`src/rtl/bus_initiator_pkg.sv`:
```
// Shared types for the requester-side bus initiator: request record and FSM states.
package a3_bus_pkg;

    localparam int BUS_ADDR_W = 8;
    localparam int BUS_DATA_W = 8;

    typedef struct packed {
        logic                  write;
        logic [BUS_ADDR_W-1:0] addr;
        logic [BUS_DATA_W-1:0] wdata;
    } bus_req_t;

    typedef enum logic [1:0] {
        IDLE  = 2'd0,
        ISSUE = 2'd1,
        WAIT  = 2'd2,
        RESP  = 2'd3
    } bus_init_state_t;

endpackage

```
`src/rtl/bus_initiator_if.sv`:
```
// Request channel, response channel and busctl-facing bus bundled for the initiator.
interface bus_initiator_if #(
    parameter int ADDR_W = 8,
    parameter int DATA_W = 8
);
    logic              req_valid;
    logic              req_ready;
    logic              req_write;
    logic [ADDR_W-1:0] req_addr;
    logic [DATA_W-1:0] req_wdata;

    logic              rsp_valid;
    logic              rsp_ready;
    logic              rsp_write;
    logic [DATA_W-1:0] rsp_rdata;

    logic              bus_write_en;
    logic [ADDR_W-1:0] bus_addr;
    logic [DATA_W-1:0] bus_wdata;
    logic [DATA_W-1:0] bus_rdata;

    logic              busy;

    // Initiator's own view of the bundle.
    modport master (
        input  req_valid, req_write, req_addr, req_wdata,
        output req_ready,
        output rsp_valid, rsp_write, rsp_rdata,
        input  rsp_ready,
        output bus_write_en, bus_addr, bus_wdata,
        input  bus_rdata,
        output busy
    );

    // Environment view: CPU side plus busctl.
    modport slave (
        output req_valid, req_write, req_addr, req_wdata,
        input  req_ready,
        input  rsp_valid, rsp_write, rsp_rdata,
        output rsp_ready,
        input  bus_write_en, bus_addr, bus_wdata,
        output bus_rdata,
        input  busy
    );
endinterface

```
`src/rtl/bus_initiator_req_fifo.sv`:
```
// Synchronous show-ahead FIFO holding pending bus requests; the only request storage.
module bus_req_fifo
    import a3_bus_pkg::*;
#(
    parameter int WIDTH = $bits(bus_req_t),
    parameter int DEPTH = 4
) (
    input  logic                   clk,
    input  logic                   reset,
    input  logic                   push,
    input  logic [WIDTH-1:0]       wdata,
    input  logic                   pop,
    output logic [WIDTH-1:0]       rdata,
    output logic                   full,
    output logic                   empty,
    output logic [$clog2(DEPTH):0] count
);
    localparam int PTR_W = $clog2(DEPTH);
    localparam int CNT_W = PTR_W + 1;

    if (DEPTH < 2 || (DEPTH & (DEPTH - 1)) != 0) begin : g_depth_check
        $error("bus_req_fifo: DEPTH must be a power of 2 and >= 2");
    end

    logic [WIDTH-1:0] mem_q [DEPTH];
    logic [WIDTH-1:0] mem_d [DEPTH];
    logic [PTR_W-1:0] wr_ptr_q, wr_ptr_d;
    logic [PTR_W-1:0] rd_ptr_q, rd_ptr_d;
    logic [CNT_W-1:0] count_q, count_d;
    logic             do_push_s;
    logic             do_pop_s;

    assign full      = (count_q == CNT_W'(DEPTH));
    assign empty     = (count_q == '0);
    assign count     = count_q;
    assign rdata     = mem_q[rd_ptr_q];
    assign do_push_s = push && !full;
    assign do_pop_s  = pop && !empty;

    // Next-state for storage, pointers (wrapping at DEPTH) and occupancy.
    always_comb begin
        mem_d    = mem_q;
        wr_ptr_d = wr_ptr_q;
        rd_ptr_d = rd_ptr_q;
        if (do_push_s) begin
            mem_d[wr_ptr_q] = wdata;
            wr_ptr_d        = wr_ptr_q + PTR_W'(1);
        end else begin
            wr_ptr_d = wr_ptr_q;
        end
        if (do_pop_s) begin
            rd_ptr_d = rd_ptr_q + PTR_W'(1);
        end else begin
            rd_ptr_d = rd_ptr_q;
        end
        count_d = count_q + CNT_W'(do_push_s) - CNT_W'(do_pop_s);
    end

    // FIFO state registers.
    always_ff @(posedge clk) begin
        if (reset) begin
            for (int i = 0; i < DEPTH; i++) begin
                mem_q[i] <= '0;
            end
            wr_ptr_q <= '0;
            rd_ptr_q <= '0;
            count_q  <= '0;
        end else begin
            mem_q    <= mem_d;
            wr_ptr_q <= wr_ptr_d;
            rd_ptr_q <= rd_ptr_d;
            count_q  <= count_d;
        end
    end

endmodule

```
`src/rtl/bus_initiator.sv`:
```
// Requester endpoint for the busctl bus: queues CPU requests, issues one bus op at a time,
// and returns in-order responses.
module bus_initiator
    import a3_bus_pkg::*;
#(
    parameter int ADDR_W   = BUS_ADDR_W,
    parameter int DATA_W   = BUS_DATA_W,
    parameter int READ_LAT = 1,
    parameter int QDEPTH   = 4
) (
    input  logic             clk,
    input  logic             reset,
    bus_initiator_if.master  bif
);
    localparam int REQ_W = $bits(bus_req_t);
    localparam int LAT_W = (READ_LAT < 1) ? 1 : $clog2(READ_LAT + 1);

    if (READ_LAT < 1 || QDEPTH < 2 || (QDEPTH & (QDEPTH - 1)) != 0 ||
        ADDR_W != BUS_ADDR_W || DATA_W != BUS_DATA_W) begin : g_param_check
        $error("bus_initiator: illegal READ_LAT/QDEPTH/width parameters");
    end

    bus_init_state_t       state_q, state_d;
    bus_req_t              op_q, op_d;
    logic [LAT_W-1:0]      cnt_q, cnt_d;
    logic                  rsp_valid_q, rsp_valid_d;
    logic                  rsp_write_q, rsp_write_d;
    logic [BUS_DATA_W-1:0] rsp_rdata_q, rsp_rdata_d;
    logic                  bus_write_en_q, bus_write_en_d;
    logic [BUS_ADDR_W-1:0] bus_addr_q, bus_addr_d;
    logic [BUS_DATA_W-1:0] bus_wdata_q, bus_wdata_d;

    logic                    fifo_push_s;
    logic                    fifo_pop_s;
    logic [REQ_W-1:0]        fifo_rdata_s;
    logic                    fifo_full_s;
    logic                    fifo_empty_s;
    logic [$clog2(QDEPTH):0] fifo_count_s;
    bus_req_t                head_s;
    bus_req_t                in_req_s;

    assign in_req_s    = '{write: bif.req_write, addr: bif.req_addr, wdata: bif.req_wdata};
    assign fifo_push_s = bif.req_valid && !fifo_full_s;
    assign head_s      = bus_req_t'(fifo_rdata_s);

    bus_req_fifo #(
        .WIDTH (REQ_W),
        .DEPTH (QDEPTH)
    ) u_req_fifo (
        .clk   (clk),
        .reset (reset),
        .push  (fifo_push_s),
        .wdata (in_req_s),
        .pop   (fifo_pop_s),
        .rdata (fifo_rdata_s),
        .full  (fifo_full_s),
        .empty (fifo_empty_s),
        .count (fifo_count_s)
    );

    // FSM next state; bus drive values are prepared one edge early so the bus pins are flops.
    always_comb begin
        state_d        = state_q;
        op_d           = op_q;
        cnt_d          = cnt_q;
        rsp_valid_d    = rsp_valid_q;
        rsp_write_d    = rsp_write_q;
        rsp_rdata_d    = rsp_rdata_q;
        bus_write_en_d = 1'b0;
        bus_addr_d     = '0;
        bus_wdata_d    = '0;
        fifo_pop_s     = 1'b0;

        case (state_q)
            IDLE: begin
                if (!fifo_empty_s) begin
                    fifo_pop_s = 1'b1;
                    state_d    = ISSUE;
                end else begin
                    state_d = IDLE;
                end
            end
            ISSUE: begin
                if (op_q.write) begin
                    state_d     = RESP;
                    rsp_valid_d = 1'b1;
                    rsp_write_d = 1'b1;
                    rsp_rdata_d = '0;
                end else begin
                    state_d = WAIT;
                    cnt_d   = LAT_W'(READ_LAT);
                end
            end
            WAIT: begin
                if (cnt_q == LAT_W'(1)) begin
                    state_d     = RESP;
                    cnt_d       = '0;
                    rsp_valid_d = 1'b1;
                    rsp_write_d = 1'b0;
                    rsp_rdata_d = bif.bus_rdata;
                end else begin
                    cnt_d = cnt_q - LAT_W'(1);
                end
            end
            RESP: begin
                if (bif.rsp_ready) begin
                    rsp_valid_d = 1'b0;
                    rsp_write_d = 1'b0;
                    rsp_rdata_d = '0;
                    if (!fifo_empty_s) begin
                        fifo_pop_s = 1'b1;
                        state_d    = ISSUE;
                    end else begin
                        state_d = IDLE;
                    end
                end else begin
                    state_d = RESP;
                end
            end
            default: begin
                state_d = IDLE;
            end
        endcase

        // Whatever leaves the queue is the op that the next ISSUE cycle drives onto the bus.
        if (fifo_pop_s) begin
            op_d           = head_s;
            bus_write_en_d = head_s.write;
            bus_addr_d     = head_s.addr;
            bus_wdata_d    = head_s.write ? head_s.wdata : '0;
        end else begin
            op_d = op_q;
        end
    end

    // FSM, operation, latency counter, response and bus output registers.
    always_ff @(posedge clk) begin
        if (reset) begin
            state_q        <= IDLE;
            op_q           <= '0;
            cnt_q          <= '0;
            rsp_valid_q    <= 1'b0;
            rsp_write_q    <= 1'b0;
            rsp_rdata_q    <= '0;
            bus_write_en_q <= 1'b0;
            bus_addr_q     <= '0;
            bus_wdata_q    <= '0;
        end else begin
            state_q        <= state_d;
            op_q           <= op_d;
            cnt_q          <= cnt_d;
            rsp_valid_q    <= rsp_valid_d;
            rsp_write_q    <= rsp_write_d;
            rsp_rdata_q    <= rsp_rdata_d;
            bus_write_en_q <= bus_write_en_d;
            bus_addr_q     <= bus_addr_d;
            bus_wdata_q    <= bus_wdata_d;
        end
    end

    assign bif.req_ready    = !fifo_full_s;
    assign bif.rsp_valid    = rsp_valid_q;
    assign bif.rsp_write    = rsp_write_q;
    assign bif.rsp_rdata    = rsp_rdata_q;
    assign bif.bus_write_en = bus_write_en_q;
    assign bif.bus_addr     = bus_addr_q;
    assign bif.bus_wdata    = bus_wdata_q;
    assign bif.busy         = (state_q != IDLE) || (fifo_count_s != '0);

endmodule

```
`src/flat_wrapper.sv`:
```
// flat-port wrapper written by rule: the top's interface ports become plain ports
module bus_initiator_flat import a3_bus_pkg::*;
#(
    parameter int ADDR_W   = BUS_ADDR_W,
    parameter int DATA_W   = BUS_DATA_W,
    parameter int READ_LAT = 1,
    parameter int QDEPTH   = 4
)
  (clk, reset, bif_req_valid, bif_req_write, bif_req_addr, bif_req_wdata, bif_req_ready, bif_rsp_valid, bif_rsp_write, bif_rsp_rdata, bif_rsp_ready, bif_bus_write_en, bif_bus_addr, bif_bus_wdata, bif_bus_rdata, bif_busy);
  bus_initiator_if #(.ADDR_W(ADDR_W), .DATA_W(DATA_W)) bif_i ();
  input  logic clk;
  input  logic reset;
  input wire logic [$bits(bif_i.req_valid)-1:0] bif_req_valid;
  input wire logic [$bits(bif_i.req_write)-1:0] bif_req_write;
  input wire logic [$bits(bif_i.req_addr)-1:0] bif_req_addr;
  input wire logic [$bits(bif_i.req_wdata)-1:0] bif_req_wdata;
  output wire logic [$bits(bif_i.req_ready)-1:0] bif_req_ready;
  output wire logic [$bits(bif_i.rsp_valid)-1:0] bif_rsp_valid;
  output wire logic [$bits(bif_i.rsp_write)-1:0] bif_rsp_write;
  output wire logic [$bits(bif_i.rsp_rdata)-1:0] bif_rsp_rdata;
  input wire logic [$bits(bif_i.rsp_ready)-1:0] bif_rsp_ready;
  output wire logic [$bits(bif_i.bus_write_en)-1:0] bif_bus_write_en;
  output wire logic [$bits(bif_i.bus_addr)-1:0] bif_bus_addr;
  output wire logic [$bits(bif_i.bus_wdata)-1:0] bif_bus_wdata;
  input wire logic [$bits(bif_i.bus_rdata)-1:0] bif_bus_rdata;
  output wire logic [$bits(bif_i.busy)-1:0] bif_busy;
  assign bif_i.req_valid = bif_req_valid;
  assign bif_i.req_write = bif_req_write;
  assign bif_i.req_addr = bif_req_addr;
  assign bif_i.req_wdata = bif_req_wdata;
  assign bif_req_ready = bif_i.req_ready;
  assign bif_rsp_valid = bif_i.rsp_valid;
  assign bif_rsp_write = bif_i.rsp_write;
  assign bif_rsp_rdata = bif_i.rsp_rdata;
  assign bif_i.rsp_ready = bif_rsp_ready;
  assign bif_bus_write_en = bif_i.bus_write_en;
  assign bif_bus_addr = bif_i.bus_addr;
  assign bif_bus_wdata = bif_i.bus_wdata;
  assign bif_i.bus_rdata = bif_bus_rdata;
  assign bif_busy = bif_i.busy;
  bus_initiator #(.ADDR_W(ADDR_W), .DATA_W(DATA_W), .READ_LAT(READ_LAT), .QDEPTH(QDEPTH)) u_core (.clk(clk), .reset(reset), .bif(bif_i));
endmodule
```
`config.mk`:
```
export PLATFORM = ihp-sg13g2
export DESIGN_NAME = bus_initiator_flat
export DESIGN_NICKNAME = d
export VERILOG_FILES = /design/src/rtl/bus_initiator_pkg.sv /design/src/rtl/bus_initiator_if.sv /design/src/rtl/bus_initiator_req_fifo.sv /design/src/rtl/bus_initiator.sv /design/src/flat_wrapper.sv
export SDC_FILE = /design/constraint.sdc
export NUM_CORES = 1
export LEC_CHECK = 0
export BUFFER_PORTS_ARGS = -buffer_cell sg13g2_buf_1
export CAP_MARGIN = 5
export CORE_AREA = 18 18 237 131
export CTS_BUF_LIST = sg13g2_buf_4 sg13g2_buf_8
export DETAILED_ROUTE_END_ITERATION = 10
export DIE_AREA = 0 0 255 149
export PLACE_DENSITY = 0.55
export SYNTH_ARGS = -nofsm -noshare
export SYNTH_HDL_FRONTEND = slang
export SYNTH_SLANG_ARGS = --single-unit
```
`constraint.sdc`:
```
create_clock -name clk -period 2 [get_ports clk]
set_input_delay 0.1 -clock clk [delete_from_list [all_inputs] [get_ports clk]]
set_output_delay 0.1 -clock clk [all_outputs]
set_load 0.1 [all_outputs]
```
Yosys cells after proc, flatten, opt, wreduce, memory -nomap -nowiden

Cells that the tools add are included.
Widths: inputs -> output; s select.

Bits in latches: 0
Output and inout bits: 29
ROM bits: 0
Word-level logic and storage cells: 80
Register bits after elaboration: 106
Input port bits: 29
Bits in writable memories: 0
Memories: 0

Multiply operators: 0
$add $sub $neg: 5
Divide/modulo/power cells: 0
Bitwise operators: 4
Shift operators: 0
Order comparisons: 3
Reduce and logical (&&, ||, !) cells: 17
Mux-type cells: 27
Equality and inequality tests: 8

Operator list:

| cell                | count |
|---|---|
| $bwmux 68           | 1 |
| $mux 17             | 3 |
| $bmux 17 s2         | 1 |
| $demux 17 s2        | 1 |
| $mux 8              | 3 |
| $pmux 8 s3          | 1 |
| $mux 1              | 10 |
| $pmux 2 s4          | 1 |
| $ge 3x3->1 const B  | 2 |
| $not 2->3           | 2 |
| $pmux 1 s3          | 2 |
| $reduce_bool 3->1   | 2 |
| $add 2x1->2 const B | 2 |
| $eq 2x2->1 const B  | 2 |
| $logic_and 1x1->1   | 4 |
| $mux 2              | 2 |
| $ne 2x1->1 const B  | 2 |
| $ne 2x2->1 const B  | 2 |
| $pmux 1 s2          | 2 |
| $reduce_and 4->1    | 1 |
| $reduce_bool 2->1   | 2 |
| $add 3x1->3         | 1 |
| $eq 3x3->1 const B  | 1 |
| $logic_not 3->1     | 1 |
| other kinds (11)    | 13 |

Longest topological paths before layout

Gate-level depths: netlist of run 1.

Word-level depth: 6
Mapped depth: 8
Mapped depth without buffers: 4

Cells and area by module

Synthesis of run 1 repeated with hierarchy kept, for this count alone.

Cell total of the unflattened synthesis: 498
Area, all modules: 9389.5 um^2

Modules (own cells, without submodules):

| module        | sequential area each (um^2) | area an instance (um^2) | times used | cells an instance |
|---|---|---|---|---|
| bus_req_fifo  | 3674.2                      | 7009.0                  | 1          | 374 |
| bus_initiator | 1518.7                      | 2380.5                  | 1          | 124 |

Least setup slack after synthesis of run 1

Ideal clock, no wire load.

Path type: flip-flop to output port
From: register u_core.state_q[1]
To: output bif_busy
Required time: 1900 ps
Cell stages (with the launch flop): 5
Path slack: 786 ps
Buffers on the path: 2
Data arrival time: 1114 ps
Path through: dfrbpq_1 buf_8 or2_1 buf_8 nand3b_1

Longest elaborated chain between the ends: 2

RTL lines:

| element                  | RTL line             | source |
|---|---|---|
| start: declaration       | bus_initiator.sv:23  | `bus_init_state_t state_q, state_d;` |
| start signal: assignment | bus_initiator.sv:149 | `state_q <= state_d;` |
| $reduce_bool 2->1        | bus_initiator.sv:168 | `assign bif.busy = (state_q != IDLE) \|\| (fifo_count_s != '0);` |
| $logic_or 1x1->1         | bus_initiator.sv:168 |  |
| end: declaration         | flat_wrapper.sv:26   | `output wire logic [$bits(bif_i.busy)-1:0] bif_busy;` |

Every way passes these cells.

Final worst setup path of run 1

From: register u_core.state_q[1]
To: register u_core.bus_addr_q[1], in the netlist u_core.bif.bus_addr[1]

Longest elaborated chain between the ends: 4
Elaborated cells between the ends (all ways): 5
Classes of those cells: 1 x eq/ne; 1 x mux; 1 x bitwise; 2 x reduce/logical

RTL lines:

| element                                       | RTL line             | source |
|---|---|---|
| $eq 2x2->1 or $logic_not 2->1 (tied branches) | bus_initiator.sv:74  | `case (state_q)` |
| $pmux 1 s2 (*)                                | bus_initiator.sv:74  |  |
| $not 1->1 (no line) (*)                       | -                    |  |
| $reduce_or 2->1 (no line) (*)                 | -                    |  |
| end signal: assignment                        | bus_initiator.sv:156 | `bus_addr_q <= bus_addr_d;` |
| end: declaration                              | bus_initiator.sv:30  | `logic [BUS_ADDR_W-1:0] bus_addr_q, bus_addr_d;` |

Mark *: on every way between the ends. The rest lies on a longest branch, timed or not.
A chain may end at the register's enable or synchronous reset.

==> results of run 1 <==
-- per-layer routing --
layer / part of all wire / wire length [um]
Metal5: 0 / 0
Metal2: 0.52 / 7890
Metal4: 0.0059 / 89
Metal3: 0.47 / 7090
-- final timing paths --
kind | slack [ps] | to | start
setup / recovery | 590 | u_core.bif.bus_addr[1]$_SDFF_PP0_ | u_core.state_q[1]$_SDFFE_PP0P_
setup reg to reg | 590 | u_core.bif.bus_addr[1]$_SDFF_PP0_ | u_core.state_q[1]$_SDFFE_PP0P_
hold reg to reg | 280 | u_core.bif.rsp_rdata[7]$_SDFFE_PP0P_ | u_core.bif.rsp_rdata[7]$_SDFFE_PP0P_
hold / removal | 30 | u_core.bif.rsp_rdata[1]$_SDFFE_PP0P_ | bif_bus_rdata[1]
-- cells in the mapped netlist (2+ instances only) --
master / n
nand3_1: 3
a22oi_1: 4
buf_1: 14
nand2_1: 13
buf_4: 5
a221oi_1: 2
nand3b_1: 5
buf_8: 13
a21o_1: 3
nor3_1: 3
nor2b_1: 98
o21ai_1: 11
nor2_1: 6
xnor2_1: 2
dfrbpq_1: 106
or2_1: 2
mux4_1: 17
nor2b_2: 8
buf_2: 5
and2_1: 2
inv_1: 15
a21oi_1: 8
mux2_1: 70
nand2b_1: 3
nand4_1: 2
-- where the power goes --
part	internal, mW	switching [mW]
logic	0.400	0.331
registers	3.01	0.0641
clock network	0.629	0.519
-- sequential cells by signal, summed over array words and instances, names as in the netlist --
name / count
u_core.u_req_fifo.wr_ptr_q: 2
u_core.bif.bus_wdata: 8
u_core.cnt_q: 1
u_core.bif.bus_write_en: 1
u_core.bif.rsp_write: 1
u_core.u_req_fifo.rd_ptr_q: 2
u_core.bif.rsp_rdata: 8
u_core.bif.rsp_valid: 1
u_core.u_req_fifo.mem_q: 68
u_core.op_q: 1
u_core.bif.bus_addr: 8
u_core.u_req_fifo.count: 3
u_core.state_q: 2
-- per-stage QoR --
step / worst slack, ps / instances / hold slack (ps) / util
final: 592 / 609 / 33.9 / 0.451
after detailed placement: 557 / 586 / 274 / 0.432
after floorplan: 786 / 532 / 211 / -
after CTS: 545 / 609 / 12.2 / 0.451
after global placement: 604 / 586 / 270 / 0.432
after global routing: 430 / 609 / 6.76 / 0.451
-- final cells by class --
class	count	area, um^2
clock inverters	6	32.7
flip-flops and latches	106	5190
repair buffers	91	662
fillers	1418	13200
tie cells	106	769
multi-input cells	268	3650
inverters	15	81.6
clock buffers	17	401
-- critical path, cell delays in order, from the launching register on --
cell and delay [ps]:
dfrbpq_1 230, or2_1 200, a22oi_1 310, nand2b_1 380, nor2b_1 140
-- kinds of logic (layout without fill, tap and decap cells) --
family | Yosys count | in the layout | synth area share
AO/OA/AOI/OAI | 29 | 29 | 0.0315
XOR/XNOR | 3 | 3 | 0.00461
buffers and inverters | 52 | 129 | 0.0643
flip-flops | 106 | 106 | 0.549
multiplexers | 87 | 87 | 0.203
other | 1 | 106 | 0.000768
AND/OR/NAND/NOR | 149 | 149 | 0.147
==> metrics, run 1 <==
mapped cell area=9450 um^2; Post-CTS Setup Repair Bufs=0; # resized after CTS=0; Primary FF master, synth=dfrbpq_1; Iter 0 DRT Violations=60; total power=roughly 5.0 mW; DP Wirelength=roughly 11000 um; Core ar.=23900 um^2; GPL Wtd Cong=between 0.4 and 0.5; Metal4 usage=0; status=complete, but fails checks; fin. max-slew vios=0; Area growth syn-to-layout=14.1%; synth top area cells=dfrbpq_1 55%, mux2_1 13%, nor2b_1 9.4%; largest net degree at the start of global routing=17; Metal3 GRT Util=0.0963; wire per inst=24.7 um; setup TNS=0 ps; GRT Max-Usage Layer=Metal2; Peak supply drop=4990 uV; Root Buffer=buf_8; Starting Density=0.395; share of cells above drive strength 1=0.0476; first drt pass iteration count=4; Row Count=29; Via density=~5.3; CTS sink cnt=between 100 and 150; failing checks=max-fanout violations; max-fanout violation count=1; Mean Syn Cell Area=approximately 22 um^2; all-layer global routing usage=0.0558; crit path kind=flip-flop to flip-flop; YS warnings=1; # IOs=58; Port Buf Inserts=57; Die H=between 100 and 150 um; clock buffer depth=2; commonest cells after routing, fill and taps aside=106 x dfrbpq_1, 106 x tiehi, 98 x nor2b_1; via count=3235; Final Skew=around 4.1 ps; final setup violation count=0; first-pass GRT wire length=24000 um; PwrDens=between 400 and 500 nW/um^2; CTS Buf Count=17; kind of end point of the critical path=flip-flop; Startpoint Class=flip-flop; final WL=roughly 15000 um; RSZ-0062 raised after global routing=no; min-delay worst type=input pin to flip-flop; Critical Path Fanout Max=8; worst hold path depth=3; Tcrit/Tclk final=0.704; Die Wd=255 um; die area=~38000 um^2; Final Hold Viols=0; num tapcells=0; number of global-route vias before repair=between 3000 and 4000; clock-pin transition on the worst setup and hold timing paths=around 30 ps; Layout Nets=about 630; quantity of hold-fixing buffers added after cts=0; biggest area consumer among synthesized cells=dfrbpq_1; ant diodes=0; Max-Slew Margin vs Limit=0.776; Final Cell Area=roughly 11000 um^2; CP required=about 2100 ps; Yosys reg bits=106; CP Data Arrival Time=1500 ps; placed inst area=between 10000 and 15000 um^2; initial antenna violation count=0; GR Overflow Total=0; count of cell types in the netlist=32; remaining antenna violation count=0; R2R depth=4; register area share after synthesis=0.549; maxcap violations=0; Synth Instances=427; Max Fclk=710 MHz; Slew @ Worst Pin=561 ps; TritonCTS clock tree=built; DR DRC count=0; H-tree depth reported by CTS=4; Clk Latency, worst-skew pair=~240 ps; GRT Metal2 Usage=0.131; post-route minimum period=1410 ps; Leakage=around 870 nW; post-synth top area share=0.549
Note: power is estimated with default switching activity, not from simulation.
==> inputs of run 2 (changes only) <==
PLACE_DENSITY = 0.57   (was 0.55)
clock period = 1.2 ns   (was 2 ns; I/O delays follow)
==> metrics, run 2 (synthesis results as in run 1) <==
maxcap violations=0; min-delay worst type=input pin to flip-flop; clock-pin transition on the worst setup and hold timing paths=40 ps; CP Capture Point=u_core.u_req_fifo.mem_q[61]$_SDFFE_PP0P_; CTS sink cnt=approximately 110; routed wl Metal3=7110 um; die area=~38000 um^2; GR Overflow Total=0; Final Hold Viols=0; Clk Latency, worst-skew pair=230 ps; kind of end point of the critical path=flip-flop; all-layer global routing usage=0.0579; # IOs=just under 60; CP required=~1300 ps; share of cells above drive strength 1=0.0751; placed inst area=~11000 um^2; failing checks=max-fanout violations; Post-CTS Setup Repair Bufs=0; final WL=between 15000 and 20000 um; Die H=149 um; initial antenna violation count=0; Via density=5.21; clock buffer depth=2; commonest cells after routing, fill and taps aside=106 x dfrbpq_1, 106 x tiehi, 98 x nor2b_1; Peak supply drop=~6900 uV; remaining antenna violation count=0; Max Fclk=900 MHz; number of global-route vias before repair=about 3700; total power=between 8 and 9 mW; Row Count=29; wire length on Metal2=around 8500 um; Max Used Layer=Metal4; Tcrit/Tclk final=0.926; wire per inst=approximately 25 um; Worst Setup SP=u_core.u_req_fifo.count[1]$_SDFF_PP0_; Iter 0 DRT Violations=approximately 130; CTS Buf Count=17; Biggest register=u_core.u_req_fifo.mem_q; storage element area=just over 5000 um^2; Leakage=between 800 and 900 nW; Startpoint Class=flip-flop; R2R depth=6; first drt pass iteration count=4; Non-Filler Instances=around 640; DP Cell Count=609; max-fanout violation count=1; Die Wd=around 260 um; post-route minimum period=roughly 1100 ps; crit path kind=flip-flop to flip-flop; Area growth syn-to-layout=18.2%; Slew @ Worst Pin=between 400 and 500 ps; Starting Density=0.395; DR WL Metal4=26 um; Port Buf Inserts=57; Root Buffer=buf_8; CP Data Arrival Time=~1200 ps; via count=~3300; Largest register FFs=68; setup TNS=0 ps; largest net degree at the start of global routing=17; GPL Wtd Cong=0.455; R2R Setup Slk=just under 90 ps; Final Cell Area=~11000 um^2; reg2reg end=u_core.u_req_fifo.mem_q[61]$_SDFFE_PP0P_; status=complete, but fails checks; H-tree depth reported by CTS=4; Core ar.=23900 um^2; Layout Nets=between 600 and 700; RSZ-0062 raised after global routing=no; num tapcells=0; area of the multi-input gates=3650 um^2; Critical Path Fanout Max=8; DR DRC count=0; Final Skew=between 3 and 4 ps; final setup violation count=0; DP Wirelength=between 10000 and 15000 um; Max-Slew Margin vs Limit=0.827; PwrDens=roughly 750 nW/um^2; Worst Hold Slack=approximately 33 ps; fin. max-slew vios=0; fillers=roughly 1400; ant diodes=0; reg2reg start=u_core.u_req_fifo.count[1]$_SDFF_PP0_; first-pass GRT wire length=25000 um; TritonCTS clock tree=built
-- run 2: changes by cell type in the layout (fill, tap and decap cells not counted), sizes merged --
cell,delta
buf,+23
dlygate4sd3,+7
-- run 2: metal layers --
layer | global-route usage | vias up
Metal4 | 0 | 0
Metal3 | 0.0969 | 10
Metal5 | 0 | -
Metal2 | 0.140 | 1462
Metal1 | - | 1855
-- run 2: where the power goes --
part           internal (mW)  switching (mW)  total [mW]
logic                  0.731           0.604        1.34
clock network           1.05           0.865        1.91
registers               5.01          0.0782        5.09
total                   6.79            1.55        8.34
-- run 2: worst max-delay path, stage by stage (launching register included) --
cell and delay, ps:
dfrbpq_1 190, nor2_2 70, a21o_1 140, nor3_1 140, buf_4 180, buf_8 110
mux2_1 160
-- run 2: worst min-delay path by stage --
stage | from | to | slack [ps] | cells after the start
after global routing | bif_bus_rdata[7] | u_core.bif.rsp_rdata[7]$_SDFFE_PP0P_ | 20 | 3
after CTS | bif_bus_rdata[7] | u_core.bif.rsp_rdata[7]$_SDFFE_PP0P_ | 20 | 3
after detailed placement | bif_bus_rdata[1] | u_core.bif.rsp_rdata[1]$_SDFFE_PP0P_ | 230 | 3
after floorplan | bif_bus_rdata[0] | u_core.bif.rsp_rdata[0]$_SDFFE_PP0P_ | 170 | 2
final | bif_bus_rdata[7] | u_core.bif.rsp_rdata[7]$_SDFFE_PP0P_ | 30 | 3
after global placement | bif_bus_rdata[5] | u_core.bif.rsp_rdata[5]$_SDFFE_PP0P_ | 230 | 3
-- run 2: layout make-up --
type,count,area share
tie,106,0.0689
clock buffer,17,0.0359
multi-input combinational,268,0.326
timing repair buffer,121,0.0939
inverter,15,0.00731
sequential,106,0.465
clock inverter,6,0.00292
-- run 2: stage by stage --
stage | utilization | worst slack [ps]
after floorplan | - | 26.4
after global placement | 0.443 | 93.3
after detailed placement | 0.443 | 20.2
after CTS | 0.466 | 7.58
after global routing | 0.467 | 3.04
final | 0.467 | 88.5
-- run 2: repair_timing --
action | in CTS | in global routing
endpoints found under the hold margin | 7 | 0
endpoints found under the setup margin | 0 | 16
hold buffers | 7 | 0
resized for setup | 0 | 3
==> inputs of run 3 (changes only) <==
MAX_ROUTING_LAYER = Metal4   (was unset)
SETUP_SLACK_MARGIN = 0.2   (was unset)
==> metrics, run 3 (synthesis results as in run 1) <==
crit-path leading delay family=buffers and inverters; share of cells above drive strength 1=0.130; Core ar.=around 24000 um^2; Final Hold Viols=0; Area growth syn-to-layout=25.3%; PwrDens=726 nW/um^2; Leakage=826 nW; DR DRC count=0; final setup violation count=0; Startpoint Class=flip-flop; Worst Hold Slack=slightly below 90 ps; first drt pass iteration count=4; # IOs=58; Port Buf Inserts=57; Slowest-stage cell, CP=dfrbpq_2; maxcap violations=0; wire per inst=23.5 um; CP Data Arrival Time=~1200 ps; largest net degree at the start of global routing=17; min-delay worst type=input pin to flip-flop; fin. max-slew vios=0; Max-Slew Margin vs Limit=0.830; first-pass GRT wire length=24200 um; DP Wirelength=between 10000 and 15000 um; total power=about 8.6 mW; post-route minimum period=approximately 1100 ps; WP buf/inv=4; num tapcells=0; setup TNS=0 ps; Row Count=29; crit path kind=flip-flop to flip-flop; Max Fclk=just over 900 MHz; Biggest register=u_core.u_req_fifo.mem_q; Layout Nets=about 690; TritonCTS clock tree=built; max-fanout violation count=1; Largest register FFs=68; kind of end point of the critical path=flip-flop; Worst path max stage delay=about 200 ps; all-layer global routing usage=0.0777; GR Overflow Total=0; clock buffer depth=2; ant diodes=0; status=complete, but fails checks; crit-path cells=buf_8 -> buf_8 -> buf_1 -> a221oi_1 -> buf_4 -> nand2_2 -> o21ai_1; Final Skew=3.13 ps; Tcrit/Tclk final=0.891; Setup WS post-layout=between 100 and 150 ps; Critical Path Fanout Max=8; RSZ-0062 raised after global routing=yes; clock-pin transition on the worst setup and hold timing paths=approximately 40 ps; commonest cells after routing, fill and taps aside=106 x tiehi, 103 x dfrbpq_1, 99 x buf_1; Die Wd=about 260 um; Via density=around 5; Slew @ Worst Pin=around 430 ps; GPL Wtd Cong=0.558; Die H=149 um; remaining antenna violation count=0; failing checks=max-fanout violations; die area=between 30000 and 40000 um^2; CTS Buf Count=17; CP required=approximately 1300 ps; final WL=about 16000 um; Clk Latency, worst-skew pair=230 ps; Root Buffer=buf_8; number of global-route vias before repair=roughly 3700; most used cell, CP=buf_8; most common cell after layout, fill and taps aside=tiehi; via count=~3400; Iter 0 DRT Violations=about 140; initial antenna violation count=0; H-tree depth reported by CTS=4; Starting Density=0.395; CTS sink cnt=between 100 and 150; dpl ws=45.5 ps; Peak supply drop=approximately 9500 uV
run 3: cell types whose count changed in the layout (fill, tap and decap cells not counted), moves of 5 or more:
cell / change
buf_1: +5
buf_8: +12
buf_16: +5
nand2_1: -9
nand2_2: +9
run 3: timing repair:
item / 4_1_cts / 5_1_grt
endpoints found under the setup margin: 89 / 95
setup buffers: 15 / 13
hold endpoints to repair: 8 / 0
gates resized for setup: 34 / 32
pin swaps: 12 / 17
hold buffers: 8 / 0
run 3: power breakdown:
group / switching, mW / internal (mW)
combinational: 0.663 / 0.926
sequential: 0.0794 / 5.01
clock: 0.866 / 1.05
total: 1.61 / 6.99
run 3: area by class of cell:
class | instances | area, um^2
fillers | 1348 | 12100
clock inverters | 6 | 32.7
clock buffers | 17 | 401
multi-input cells | 268 | 3720
inverters | 15 | 87.1
repair buffers | 146 | 1640
flip-flops and latches | 106 | 5200
tie cells | 106 | 769
run 3: metrics by stage:
step | instance area (um^2) | util | cells
global placement | 10600 | 0.442 | 605
global route | 11800 | 0.495 | 664
finish | 11800 | 0.495 | 664
floorplan | 10200 | - | 532
detailed placement | 10600 | 0.442 | 605
CTS | 11500 | 0.478 | 651
run 3: final timing paths:
| kind | from | to | slack, ps | cells past startpoint |
|---|---|---|---|---|
| setup / recovery | u_core.state_q[0]$_SDFFE_PP0P_ | u_core.bif.rsp_rdata[6]$_SDFFE_PP0P_ | 130 | 7 |
| hold / removal | reset | u_core.u_req_fifo.wr_ptr_q[0]$_SDFFE_PP0P_ | 90 | 2 |
| setup reg to reg | u_core.state_q[0]$_SDFFE_PP0P_ | u_core.bif.rsp_rdata[6]$_SDFFE_PP0P_ | 130 | 7 |
| hold reg to reg | u_core.bif.rsp_valid$_SDFFE_PP0P_ | u_core.bif.rsp_valid$_SDFFE_PP0P_ | 290 | 2 |
run 3: worst reg2reg max path: stages (launching register included):
cell and delay [ps]:
dfrbpq_2 200, buf_8 80, buf_8 70, buf_1 130
a221oi_1 190, buf_4 180, nand2_2 50, o21ai_1 40
run 3: routing by layer:
layer / global-route usage / part of all wire / routed length [um] / vias to the layer above
Metal1: - / - / - / 1905
Metal2: 0.126 / 0.52 / 8170 / 1462
Metal4: 0 / 0.0054 / 84 / 0
Metal5: - / 0 / 0 / -
Metal3: 0.100 / 0.47 / 7330 / 26
